$ cat src/rtl/conv_pkg.sv
// conv_pkg: shared widths and FSM encoding for the 3x3 convolution window feeder.
package conv_pkg;
   localparam int DATA_W   = 8;
   localparam int PROD_W   = 16;
   localparam int NUM_TAPS = 9;
   localparam int SUM_W    = 20;

   typedef enum logic [1:0] {IDLE, FILL, EMIT, DRAIN} state_t;
endpackage

$ cat src/rtl/conv3x3_window_feeder_if.sv
// conv3x3_window_feeder_if: weight-load port, pixel stream in, partial-product bus out.
interface conv3x3_window_feeder_if;
   import conv_pkg::*;

   logic                w_load;
   logic [3:0]          w_idx;
   logic [DATA_W-1:0]   w_data;
   logic                pix_valid;
   logic                pix_ready;
   logic                pix_sof;
   logic [DATA_W-1:0]   pix_data;
   logic [PROD_W-1:0]   pp1, pp2, pp3, pp4, pp5, pp6, pp7, pp8, pp9;
   logic                pp_valid;
   logic                pp_ready;
   logic                frame_done;

   modport slave (
      input  w_load, w_idx, w_data, pix_valid, pix_sof, pix_data, pp_ready,
      output pix_ready, pp1, pp2, pp3, pp4, pp5, pp6, pp7, pp8, pp9, pp_valid, frame_done
   );

   modport master (
      output w_load, w_idx, w_data, pix_valid, pix_sof, pix_data, pp_ready,
      input  pix_ready, pp1, pp2, pp3, pp4, pp5, pp6, pp7, pp8, pp9, pp_valid, frame_done
   );
endinterface

$ cat src/rtl/conv_line_buffer.sv
// conv_line_buffer: one image row of storage. Writes are clocked; the read port
// returns the pre-write contents of the addressed entry in the same cycle, so a
// column can be read out and replaced by the incoming pixel in a single handshake.
module conv_line_buffer #(
   parameter int DEPTH = 28,
   parameter int WIDTH = 8
) (
   input  logic                     clk,
   input  logic                     we_i,
   input  logic [$clog2(DEPTH)-1:0] addr_i,
   input  logic [WIDTH-1:0]         wdata_i,
   output logic [WIDTH-1:0]         rdata_o
);
   logic [WIDTH-1:0] mem_q [DEPTH];

   assign rdata_o = mem_q[addr_i];

   // Store the new entry at the addressed column
   always_ff @(posedge clk) begin
      if (we_i) mem_q[addr_i] <= wdata_i;
   end
endmodule

$ cat src/rtl/conv3x3_window_feeder.sv
// conv3x3_window_feeder: raster pixel stream -> 3x3 sliding window -> nine
// weighted 16-bit products, one fully populated window per output handshake.
module conv3x3_window_feeder
   import conv_pkg::*;
#(
   parameter int IMG_W = 28,
   parameter int IMG_H = 28
) (
   input  logic clk,
   input  logic rst,
   conv3x3_window_feeder_if.slave bus
);
   localparam int CW = $clog2(IMG_W);
   localparam int RW = $clog2(IMG_H);
   localparam logic [CW-1:0] COL_LAST = CW'(IMG_W - 1);
   localparam logic [RW-1:0] ROW_LAST = RW'(IMG_H - 1);

   // Full-precision 8x8 unsigned multiply; 255*255 still fits 16 bits
   function automatic logic [PROD_W-1:0] tap_product(input logic [DATA_W-1:0] a,
                                                     input logic [DATA_W-1:0] b);
      return PROD_W'(a) * PROD_W'(b);
   endfunction

   state_t            state_q, state_d;
   logic [CW-1:0]     col_q, col_d, col_eff;
   logic [RW-1:0]     row_q, row_d, row_eff;
   logic [DATA_W-1:0] wgt_q [NUM_TAPS];
   logic [DATA_W-1:0] win_q [3][3];
   logic [DATA_W-1:0] newcol [3];
   logic [DATA_W-1:0] tap [NUM_TAPS];
   logic [DATA_W-1:0] lb0_rd, lb1_rd;
   logic [PROD_W-1:0] pp_q [NUM_TAPS];
   logic              pp_valid_q, pp_valid_d, frame_done_q;
   logic              pix_ready, pix_hs, pp_hs, advance, win_done, last_pix;

   // Handshakes and the raster position the current pixel lands on (sof forces 0,0)
   always_comb begin
      pix_hs   = bus.pix_valid & pix_ready;
      pp_hs    = pp_valid_q & bus.pp_ready;
      advance  = pix_hs & ((state_q != IDLE) | bus.pix_sof);
      col_eff  = bus.pix_sof ? '0 : col_q;
      row_eff  = bus.pix_sof ? '0 : row_q;
      win_done = advance & (row_eff >= RW'(2)) & (col_eff >= CW'(2));
      last_pix = advance & (row_eff == ROW_LAST) & (col_eff == COL_LAST);
   end

   // Next raster position after an accepted pixel
   always_comb begin
      col_d = col_q;
      row_d = row_q;
      if (advance) begin
         if (col_eff == COL_LAST) begin
            col_d = '0;
            row_d = (row_eff == ROW_LAST) ? '0 : row_eff + 1'b1;
         end else begin
            col_d = col_eff + 1'b1;
            row_d = row_eff;
         end
      end
   end

   // FSM state and raster counters
   always_ff @(posedge clk or posedge rst) begin
      if (rst) begin
         state_q <= IDLE;
         col_q   <= '0;
         row_q   <= '0;
      end else begin
         state_q <= state_d;
         col_q   <= col_d;
         row_q   <= row_d;
      end
   end

   // FSM next state: a sof mid-frame restarts filling, the final pixel drains
   always_comb begin
      state_d = state_q;
      unique case (state_q)
         IDLE:       if (advance) state_d = FILL;
         FILL, EMIT: if (advance) begin
            if (bus.pix_sof)   state_d = FILL;
            else if (last_pix) state_d = DRAIN;
            else if (win_done) state_d = EMIT;
         end
         DRAIN:      if (pp_hs) state_d = IDLE;
         default:    state_d = IDLE;
      endcase
   end

   // FSM outputs: accept pixels unless draining or the output slot is blocked
   always_comb begin
      pix_ready = ~rst & (state_q != DRAIN) & (~pp_valid_q | bus.pp_ready);
   end

   // Weight register file, writable only between frames
   always_ff @(posedge clk or posedge rst) begin
      if (rst) begin
         for (int k = 0; k < NUM_TAPS; k++) wgt_q[k] <= '0;
      end else if ((state_q == IDLE) && bus.w_load && (bus.w_idx <= 4'd8)) begin
         wgt_q[bus.w_idx] <= bus.w_data;
      end
   end

   // lb0 holds the previous row, lb1 the row before; lb1 is refilled from lb0
   conv_line_buffer #(.DEPTH(IMG_W), .WIDTH(DATA_W)) u_lb0 (
      .clk(clk), .we_i(advance), .addr_i(col_eff), .wdata_i(bus.pix_data), .rdata_o(lb0_rd)
   );
   conv_line_buffer #(.DEPTH(IMG_W), .WIDTH(DATA_W)) u_lb1 (
      .clk(clk), .we_i(advance), .addr_i(col_eff), .wdata_i(lb0_rd), .rdata_o(lb1_rd)
   );

   // Window as it will look after this pixel: two kept columns plus the new one
   always_comb begin
      newcol[0] = lb1_rd;
      newcol[1] = lb0_rd;
      newcol[2] = bus.pix_data;
      for (int r = 0; r < 3; r++) begin
         tap[3*r]   = win_q[r][1];
         tap[3*r+1] = win_q[r][2];
         tap[3*r+2] = newcol[r];
      end
   end

   // Shift the window left by one column on every accepted pixel
   always_ff @(posedge clk) begin
      if (advance) begin
         for (int r = 0; r < 3; r++) begin
            win_q[r][0] <= win_q[r][1];
            win_q[r][1] <= win_q[r][2];
            win_q[r][2] <= newcol[r];
         end
      end
   end

   assign pp_valid_d = win_done | (pp_valid_q & ~bus.pp_ready);

   // Output register: reload on a complete window, hold while stalled
   always_ff @(posedge clk or posedge rst) begin
      if (rst) begin
         for (int k = 0; k < NUM_TAPS; k++) pp_q[k] <= '0;
         pp_valid_q   <= 1'b0;
         frame_done_q <= 1'b0;
      end else begin
         if (win_done) begin
            for (int k = 0; k < NUM_TAPS; k++) pp_q[k] <= tap_product(tap[k], wgt_q[k]);
         end
         pp_valid_q   <= pp_valid_d;
         frame_done_q <= (state_q == DRAIN) & pp_hs;
      end
   end

   assign bus.pix_ready  = pix_ready;
   assign bus.pp_valid   = pp_valid_q;
   assign bus.frame_done = frame_done_q;
   assign bus.pp1 = pp_q[0];
   assign bus.pp2 = pp_q[1];
   assign bus.pp3 = pp_q[2];
   assign bus.pp4 = pp_q[3];
   assign bus.pp5 = pp_q[4];
   assign bus.pp6 = pp_q[5];
   assign bus.pp7 = pp_q[6];
   assign bus.pp8 = pp_q[7];
   assign bus.pp9 = pp_q[8];
endmodule

$ cat src/flat_wrapper.sv
// flat-port wrapper written by rule: the top's interface ports become plain ports
module conv3x3_window_feeder_flat import conv_pkg::*;
#(
   parameter int IMG_W = 28,
   parameter int IMG_H = 28
)
  (clk, rst, bus_w_load, bus_w_idx, bus_w_data, bus_pix_valid, bus_pix_sof, bus_pix_data, bus_pp_ready, bus_pix_ready, bus_pp1, bus_pp2, bus_pp3, bus_pp4, bus_pp5, bus_pp6, bus_pp7, bus_pp8, bus_pp9, bus_pp_valid, bus_frame_done);
  conv3x3_window_feeder_if bus_i ();
  input  logic clk;
  input  logic rst;
  input wire logic [$bits(bus_i.w_load)-1:0] bus_w_load;
  input wire logic [$bits(bus_i.w_idx)-1:0] bus_w_idx;
  input wire logic [$bits(bus_i.w_data)-1:0] bus_w_data;
  input wire logic [$bits(bus_i.pix_valid)-1:0] bus_pix_valid;
  input wire logic [$bits(bus_i.pix_sof)-1:0] bus_pix_sof;
  input wire logic [$bits(bus_i.pix_data)-1:0] bus_pix_data;
  input wire logic [$bits(bus_i.pp_ready)-1:0] bus_pp_ready;
  output wire logic [$bits(bus_i.pix_ready)-1:0] bus_pix_ready;
  output wire logic [$bits(bus_i.pp1)-1:0] bus_pp1;
  output wire logic [$bits(bus_i.pp2)-1:0] bus_pp2;
  output wire logic [$bits(bus_i.pp3)-1:0] bus_pp3;
  output wire logic [$bits(bus_i.pp4)-1:0] bus_pp4;
  output wire logic [$bits(bus_i.pp5)-1:0] bus_pp5;
  output wire logic [$bits(bus_i.pp6)-1:0] bus_pp6;
  output wire logic [$bits(bus_i.pp7)-1:0] bus_pp7;
  output wire logic [$bits(bus_i.pp8)-1:0] bus_pp8;
  output wire logic [$bits(bus_i.pp9)-1:0] bus_pp9;
  output wire logic [$bits(bus_i.pp_valid)-1:0] bus_pp_valid;
  output wire logic [$bits(bus_i.frame_done)-1:0] bus_frame_done;
  assign bus_i.w_load = bus_w_load;
  assign bus_i.w_idx = bus_w_idx;
  assign bus_i.w_data = bus_w_data;
  assign bus_i.pix_valid = bus_pix_valid;
  assign bus_i.pix_sof = bus_pix_sof;
  assign bus_i.pix_data = bus_pix_data;
  assign bus_i.pp_ready = bus_pp_ready;
  assign bus_pix_ready = bus_i.pix_ready;
  assign bus_pp1 = bus_i.pp1;
  assign bus_pp2 = bus_i.pp2;
  assign bus_pp3 = bus_i.pp3;
  assign bus_pp4 = bus_i.pp4;
  assign bus_pp5 = bus_i.pp5;
  assign bus_pp6 = bus_i.pp6;
  assign bus_pp7 = bus_i.pp7;
  assign bus_pp8 = bus_i.pp8;
  assign bus_pp9 = bus_i.pp9;
  assign bus_pp_valid = bus_i.pp_valid;
  assign bus_frame_done = bus_i.frame_done;
  conv3x3_window_feeder #(.IMG_W(IMG_W), .IMG_H(IMG_H)) u_core (.clk(clk), .rst(rst), .bus(bus_i));
endmodule
$ cat config.mk
export PLATFORM = ihp-sg13g2
export DESIGN_NAME = conv3x3_window_feeder_flat
export DESIGN_NICKNAME = d
export VERILOG_FILES = /design/src/rtl/conv_pkg.sv /design/src/rtl/conv3x3_window_feeder_if.sv /design/src/rtl/conv_line_buffer.sv /design/src/rtl/conv3x3_window_feeder.sv /design/src/flat_wrapper.sv
export SDC_FILE = /design/constraint.sdc
export NUM_CORES = 2
export LEC_CHECK = 0
export BUFFER_PORTS_ARGS = -buffer_cell sg13g2_buf_2
export CAP_MARGIN = 20
export CELL_PAD_IN_SITES_DETAIL_PLACEMENT = 1
export CELL_PAD_IN_SITES_GLOBAL_PLACEMENT = 1
export CORE_MARGIN = 24
export CORE_UTILIZATION = 46
export CTS_CLUSTER_DIAMETER = 40
export DETAILED_ROUTE_END_ITERATION = 6
export GPL_ROUTABILITY_DRIVEN = 0
export PLACE_DENSITY = 0.83
export SYNTH_ARGS = -nofsm -noshare
export SYNTH_HDL_FRONTEND = slang
export SYNTH_SLANG_ARGS = --single-unit
$ cat constraint.sdc
create_clock -name clk -period 4.9 [get_ports clk]
set_input_delay 0.98 -clock clk [delete_from_list [all_inputs] [get_ports clk]]
set_output_delay 0.98 -clock clk [all_outputs]
set_load 0.03 [all_outputs]
### Word-level counts from Yosys, hierarchy flattened

Memory sizes are Yosys's and may differ from the RTL's.
Index checks and enable logic that the tools add are counted.

| storage, ports and cells | value |
|---|---|
| output and inout bits | 147 |
| bits in registers | 230 |
| input port bits | 26 |
| logic and storage cells | 94 |
| bits in writable memories | 520 |
| memories | 3 |

| operators by class | value |
|---|---|
| multiplexer cells | 17 |
| equality and inequality tests | 10 |
| multiply operators | 9 |
| bitwise logic cells | 18 |
| add/sub/neg operators | 2 |
| order comparisons | 5 |
| reduce and logical (&&, ||, !) cells | 7 |

Memories:

| name | words | width | read ports | clocked after memory_dff | wr ports | RTL line | source |
|---|---|---|---|---|---|---|---|
| u_core.u_lb0.mem_q | 28 | 8 | 1 | 0 | 1 | conv_line_buffer.sv:14 | `logic [WIDTH-1:0] mem_q [DEPTH];` |
| u_core.u_lb1.mem_q | 28 | 8 | 1 | 0 | 1 | conv_line_buffer.sv:14 |  |
| u_core.win_q | 3 | 24 | 3 | 0 | 3 | conv3x3_window_feeder.sv:28 | `logic [DATA_W-1:0] win_q [3][3];` |

Operator list:

| cell | number |
|---|---|
| multiplier 8 x 8 -> 16 bit | 9 |
| bitwise mux 72 bit | 1 |
| demux 8 bit (select 4 bit) | 1 |
| two-way mux 5 bit | 5 |
| two-way mux 2 bit | 6 |
| AND 1 bit | 11 |
| adder 5 x 1 -> 5 bit, second input constant | 2 |
| == test 5 bit, second input constant | 2 |
| greater-or-equal comparator 5 x 2 -> 1 bit, second input constant | 2 |
| two-way mux 8 bit | 1 |
| != test 2 x 1 -> 1 bit, second input constant | 3 |
| one-hot mux 2 bit (3 select lines) | 1 |
| greater-or-equal comparator 5 bit, second input constant | 1 |
| less-than comparator 5 x 1 -> 1 bit, second input constant | 1 |
| NOT 4 -> 5 bit | 1 |
| == test 2 bit, second input constant | 2 |
| less-or-equal comparator 4 bit, second input constant | 1 |
| != test 4 x 2 -> 1 bit, second input constant | 1 |
| AND reduction 4 bit | 1 |
| logical AND 1 bit | 3 |
| NOT 1 bit | 3 |
| OR 1 bit | 3 |
| == test 2 x 1 -> 1 bit, second input constant | 1 |
| logical NOT 2 bit | 1 |
| 4 further kinds | 5 |

### Longest topological paths before layout

| logic depth | value |
|---|---|
| word-level depth | 12 |
| depth in mapped cells | 30 |
| gate-level depth less buffers | 20 |

### Modules after synthesis

A second synthesis with hierarchy kept.

| unflattened totals | value |
|---|---|
| cells, all modules | 6472 |
| area, all modules | 99967.4 um^2 |

Modules (own cells, without submodules):

| module | instances | sequential area each (um^2) | cells each | area each (um^2) |
|---|---|---|---|---|
| conv3x3_window_feeder | 1 | 13618.9 | 5005 | 60521.2 |
| conv_line_buffer at u_core.u_lb1 | 1 | 10973.5 | 736 | 19812.9 |
| conv_line_buffer at u_core.u_lb0 | 1 | 10973.5 | 731 | 19633.2 |

### Worst setup path after synthesis

No wires, ideal clock.

| timing path | value |
|---|---|
| path type | input port to flip-flop |
| start point | in bus_pix_sof |
| end point | reg u_core.pp_q (netlist bit u_core.bus.pp3[13]) |
| setup time | 0.128 ns |
| required time | 4.772 ns |
| setup slack | 0.887 ns |
| buffers on the path | 8 |
| cell stages on the path | 28 |
| arrival | 3.885 ns |
| cell sequence | buf_8 -> buf_16 -> nand2b_2 -> buf_8 -> o21ai_1 -> a221oi_1 -> or4_1 -> buf_4 -> o21ai_1 -> nand3_1 -> and2_1 -> buf_1 -> a221oi_1 -> xnor2_1 -> xnor2_1 -> xnor2_1 -> buf_2 -> nand2b_1 -> nand4_1 -> a221oi_1 -> a21oi_1 -> o21ai_1 -> buf_2 -> a21oi_2 -> a21o_1 -> buf_2 -> xnor2_1 -> o21ai_1 |

| between the ends | value |
|---|---|
| longest elaborated chain between the ends | 4 |
| elaborated cells on any way between the ends | 10 |
| classes of those cells | mul (1); order compare (2); mux (2); bitwise (4); memory (1) |

Ends and longest elaborated chain:

| what | RTL line | source |
|---|---|---|
| from (decl) | flat_wrapper.sv:15 | `input wire logic [$bits(bus_i.pix_sof)-1:0] bus_pix_sof;` |
| parallel branches: the longest is 4 deep, another holds multiplier 8 x 8 -> 16 bit | - |  |
| to (decl) | conv3x3_window_feeder.sv:32 | `logic [PROD_W-1:0] pp_q [NUM_TAPS];` |

Parallel ways; which one is timed is not known.
A chain may end at the register's enable or synchronous reset.

### Worst setup path in the final report

Same ends and word-level chain as after synthesis.

==> summary.md <==
| Metric | Value |
|---|---|
| Worst-path cell chain | `buf_2 > buf_1 > nand2b_2 > buf_1 > nor2_1 > o21ai_1 > a221oi_1 > nand4_1 > and2_1 > xnor2_1 > xnor2_1 > xnor2_1 > xnor2_1 > a21oi_1 > o21ai_1 > nand2_1 > a221oi_1 > a21oi_1 > o21ai_1 > a21oi_2 > a21o_1 > xnor2_1 > o21ai_1` |
| Worst r2r src | `u_core.col_q[0]$_DFFE_PP0P_` |
| CTS sink cnt | `726` |
| Core footprint | `0.214 sq mm` |
| Total congestion overflow | `0` |
| # setup viols final | `0` |
| Worst Path Buf+Inv | `3` |
| Vias | `51,400` |
| Tcrit/Tclk final | `94.5%` |
| Failing checks | `fanout limit` |
| Syn-to-layout area delta | `14.2%` |
| Height of the die | `513 microns` |
| Routed WL | `249,000 microns` |
| Sequential area share after synthesis | `35.8%` |
| Pwr/cell area | `323 mW/mm^2` |
| Comb power frac | `46.3%` |
| R2R Path End | `u_core.bus.pp6[14]$_DFFE_PP0P_` |
| Post-route DRC | `0` |
| Hold path depth | `2` |
| Highest Clock Rate | `216 MHz` |
| Vias in the first global route | `51,500` |
| Synth warn | `1` |
| Root buf cell | `buf_16` |
| Clock transition at the registers of the reported paths | `0.02 ns` |
| Initial DRT Pass Iterations | `5` |
| Clock share of power | `26.1%` |
| Row count | `122` |
| Floorplan die area | `0.263 sq mm` |
| Synth unique cells | `39` |
| Crit path DAT | `4.92 ns` |
| Tap cells | `0` |
| Sw power | `13.6 mW` |
| Slowest-stage cell, CP | `nand4_1` |
| Max-fanout violation count | `1` |
| Initial Utilization | `46.3%` |
| Top cell by count, worst path | `xnor2_1` |
| DP HPWL | `185,000 microns` |
| Worst-Skew Late Latency | `0.42 ns` |
| Net Sw Frac | `37.1%` |
| Status | `complete, but fails checks` |
| Initial antenna violation count | `1` |
| Hold violation count in the final report | `0` |
| Worst hold endpoint | `u_core.bus.pp4[10]$_DFFE_PP0P_` |
| I/O pin cnt | `173` |
| ANT nets after route | `0` |
| Crit. End Element | `flop` |
| Ant. Diodes | `0` |
| Final Net Count | `7,848` |
| Main flop type after synthesis | `dfrbpq_1` |
| FF+latch count, synth | `726` |
| H-tree depth | `5` |
| Internal | `23.0 mW` |
| Most frequent cells in the layout | `nand2_1 (1,071), o21ai_1 (833), dfrbpq_1 (726), buf_1 (621), xnor2_1 (590)` |
| Share of layout cells above drive strength 1 | `6.31%` |
| Max Slew Vio Count | `0` |
| VDD IR max | `0.0127 V` |
| Required time of the worst setup path | `5.19 ns` |
| P_leak | `6140 nW` |
| Top cell type's share of synthesized area | `35.8%` |
| Post-layout minimum cycle time | `4.63 ns` |
| Drt wl/cell | `31.5 microns` |
| Final core occ | `52.9%` |
| Synthesized area | `0.0993 sq mm` |
| Most common cell after layout, fill and taps aside | `nand2_1` |
| Synth area leaders | `dfrbpq_1 (36%), xnor2_1 (8.6%), nand2_1 (7.8%), o21ai_1 (7.6%), mux2_1 (5.9%)` |
| DP Worst Slack | `-0.0611 ns` |
| CTS Buf Count | `201` |
| Synth area leader | `dfrbpq_1` |
| Initial DRC count | `3,435` |
| Port Buffers | `172` |
| Clk_skew | `0.0138 ns` |
| Worst R2R Setup Slack | `0.35 ns` |
| GRT Total Usage | `11.8%` |
| Final WS setup | `0.270 ns` |
| Die X | `513 microns` |
| Worst Setup Start Kind | `input port` |
| Hold Path Class | `flop to flop` |
| Sequential power share | `27.6%` |
| Crit Path Max Fanout | `8` |
| Worst slew margin | `59.6%` |
| Mapped Cells | `7,077` |
| Setup Crit Path Kind | `input port to flop` |
| Max_cap viols | `0` |
| Vias per inst | `6.49` |
| Average cell area after synthesis | `14.0 sq um` |
| CP delay by family, top | `compound AO/OA/AOI/OAI gates` |
| Clock Path Buffers | `4` |
| HP Start | `u_core.bus.pp4[10]$_DFFE_PP0P_` |
| CTS tree | `built` |
| Largest net degree at the start of global routing | `17` |
| Hold buffers post-CTS | `0` |
| Worst stage delay on the critical path | `0.49 ns` |
| Worst-Margin Slew | `1.01 ns` |
| First-pass GRT wire length | `378,000 microns` |
| Worst R2R Path Depth | `29` |
==> power groups by stage <==
stage / combinational (mW) / sequential (mW) / clock [mW]
3_5_place_dp: 16.5 / 10.1 / 0
5_1_grt: 18.6 / 10.2 / 9.84
3_3_place_gp: 15.8 / 10.1 / 0
4_1_cts: 16.8 / 10.1 / 9.54
2_1_floorplan: 13.8 / 9.67 / 0
6_report: 17.0 / 10.1 / 9.56
==> cells in the mapped netlist, types with 54 or more instances <==
master       n
nand2_1   1071
o21ai_1    833
dfrbpq_1   726
buf_1      634
xnor2_1    590
nor2_1     541
a21oi_1    460
mux2_1     325
xor2_1     210
and2_1     180
nand2b_1   179
or2_1      167
inv_1      154
nand3_1    128
a22oi_1    121
nor2b_1    120
a221oi_1   117
a21o_1     113
nor3_1      89
buf_4       54
==> metrics by stage <==
step	hold slack, ns	TNS [ns]	std cells	cell area, sq um	power [mW]
after floorplan	0.260	0	7572	103000	23.4
after global routing	0.294	-0.00238	7928	113000	38.6
after global placement	0.269	0	7610	102000	25.9
after detailed placement	0.276	-0.240	7610	102000	26.6
after CTS	0.282	0	7919	113000	36.4
final	0.281	0	7928	113000	36.6
==> sequential cells by signal, summed over array words and instances, names as in the netlist, 16 cells and up <==
signal,count
u_core.bus.pp9,16
u_core.u_lb0.mem_q,224
u_core.bus.pp2,16
u_core.bus.pp3,16
u_core.bus.pp6,16
u_core.bus.pp1,16
u_core.win_q,48
u_core.bus.pp7,16
u_core.u_lb1.mem_q,224
u_core.wgt_q,72
u_core.bus.pp4,16
u_core.bus.pp8,16
u_core.bus.pp5,16
==> layer usage <==
metal / share of wire, % / global-route usage, % / up-vias / routed length [microns]
Metal2: 54 / 30.7 / 24500 / 135000
Metal4: 5.2 / 0.631 / 18 / 12900
Metal1: - / - / 25200 / -
Metal5: 0.020 / 0 / - / 50
Metal3: 41 / 17.4 / 1715 / 101000
==> kinds of logic after synthesis <==
group | Yosys count | share of synthesized area [%]
AOI/OAI and AO/OA | 1649 | 16.4
xor gates and xnor gates | 800 | 11.7
buffers and inverters | 933 | 7.77
DFF | 726 | 35.8
muxes | 350 | 6.90
other | 1 | 0.00731
and+or+nand+nor | 2618 | 21.5
==> worst min-delay path: stages (launching register included) <==
cell      delay [ns]
dfrbpq_1        0.17
nand2_1         0.04
o21ai_1         0.04
==> worst max path at each step <==
stage,from,end,depth (start not counted)
floorplan,bus_pix_sof,u_core.bus.pp3[13]$_DFFE_PP0P_,28
global placement,bus_pix_sof,u_core.bus.pp6[11]$_DFFE_PP0P_,24
detailed placement,bus_pix_sof,u_core.bus.pp6[14]$_DFFE_PP0P_,24
CTS,u_core.col_q[1]$_DFFE_PP0P_,u_core.bus.pp6[14]$_DFFE_PP0P_,24
global route,u_core.col_q[0]$_DFFE_PP0P_,u_core.bus.pp6[14]$_DFFE_PP0P_,24
finish,bus_pix_sof,u_core.bus.pp3[13]$_DFFE_PP0P_,23
==> repair_timing <==
action                                  CTS  global route
setup buffers                             0             9
gates resized for setup                   0             1
endpoints found under the setup margin    0             5
==> cell type report <==
| type | count | area (sq um) |
|---|---|---|
| inverters | 156 | 855 |
| multi-input cells | 5417 | 56000 |
| tie cells | 496 | 3600 |
| repair buffers | 824 | 6400 |
| clock buffers | 237 | 10400 |
| flip-flops and latches | 726 | 35600 |
| fillers | 14900 | 101000 |
| clock inverters | 72 | 532 |
Power figures use the tool's default switching activity.
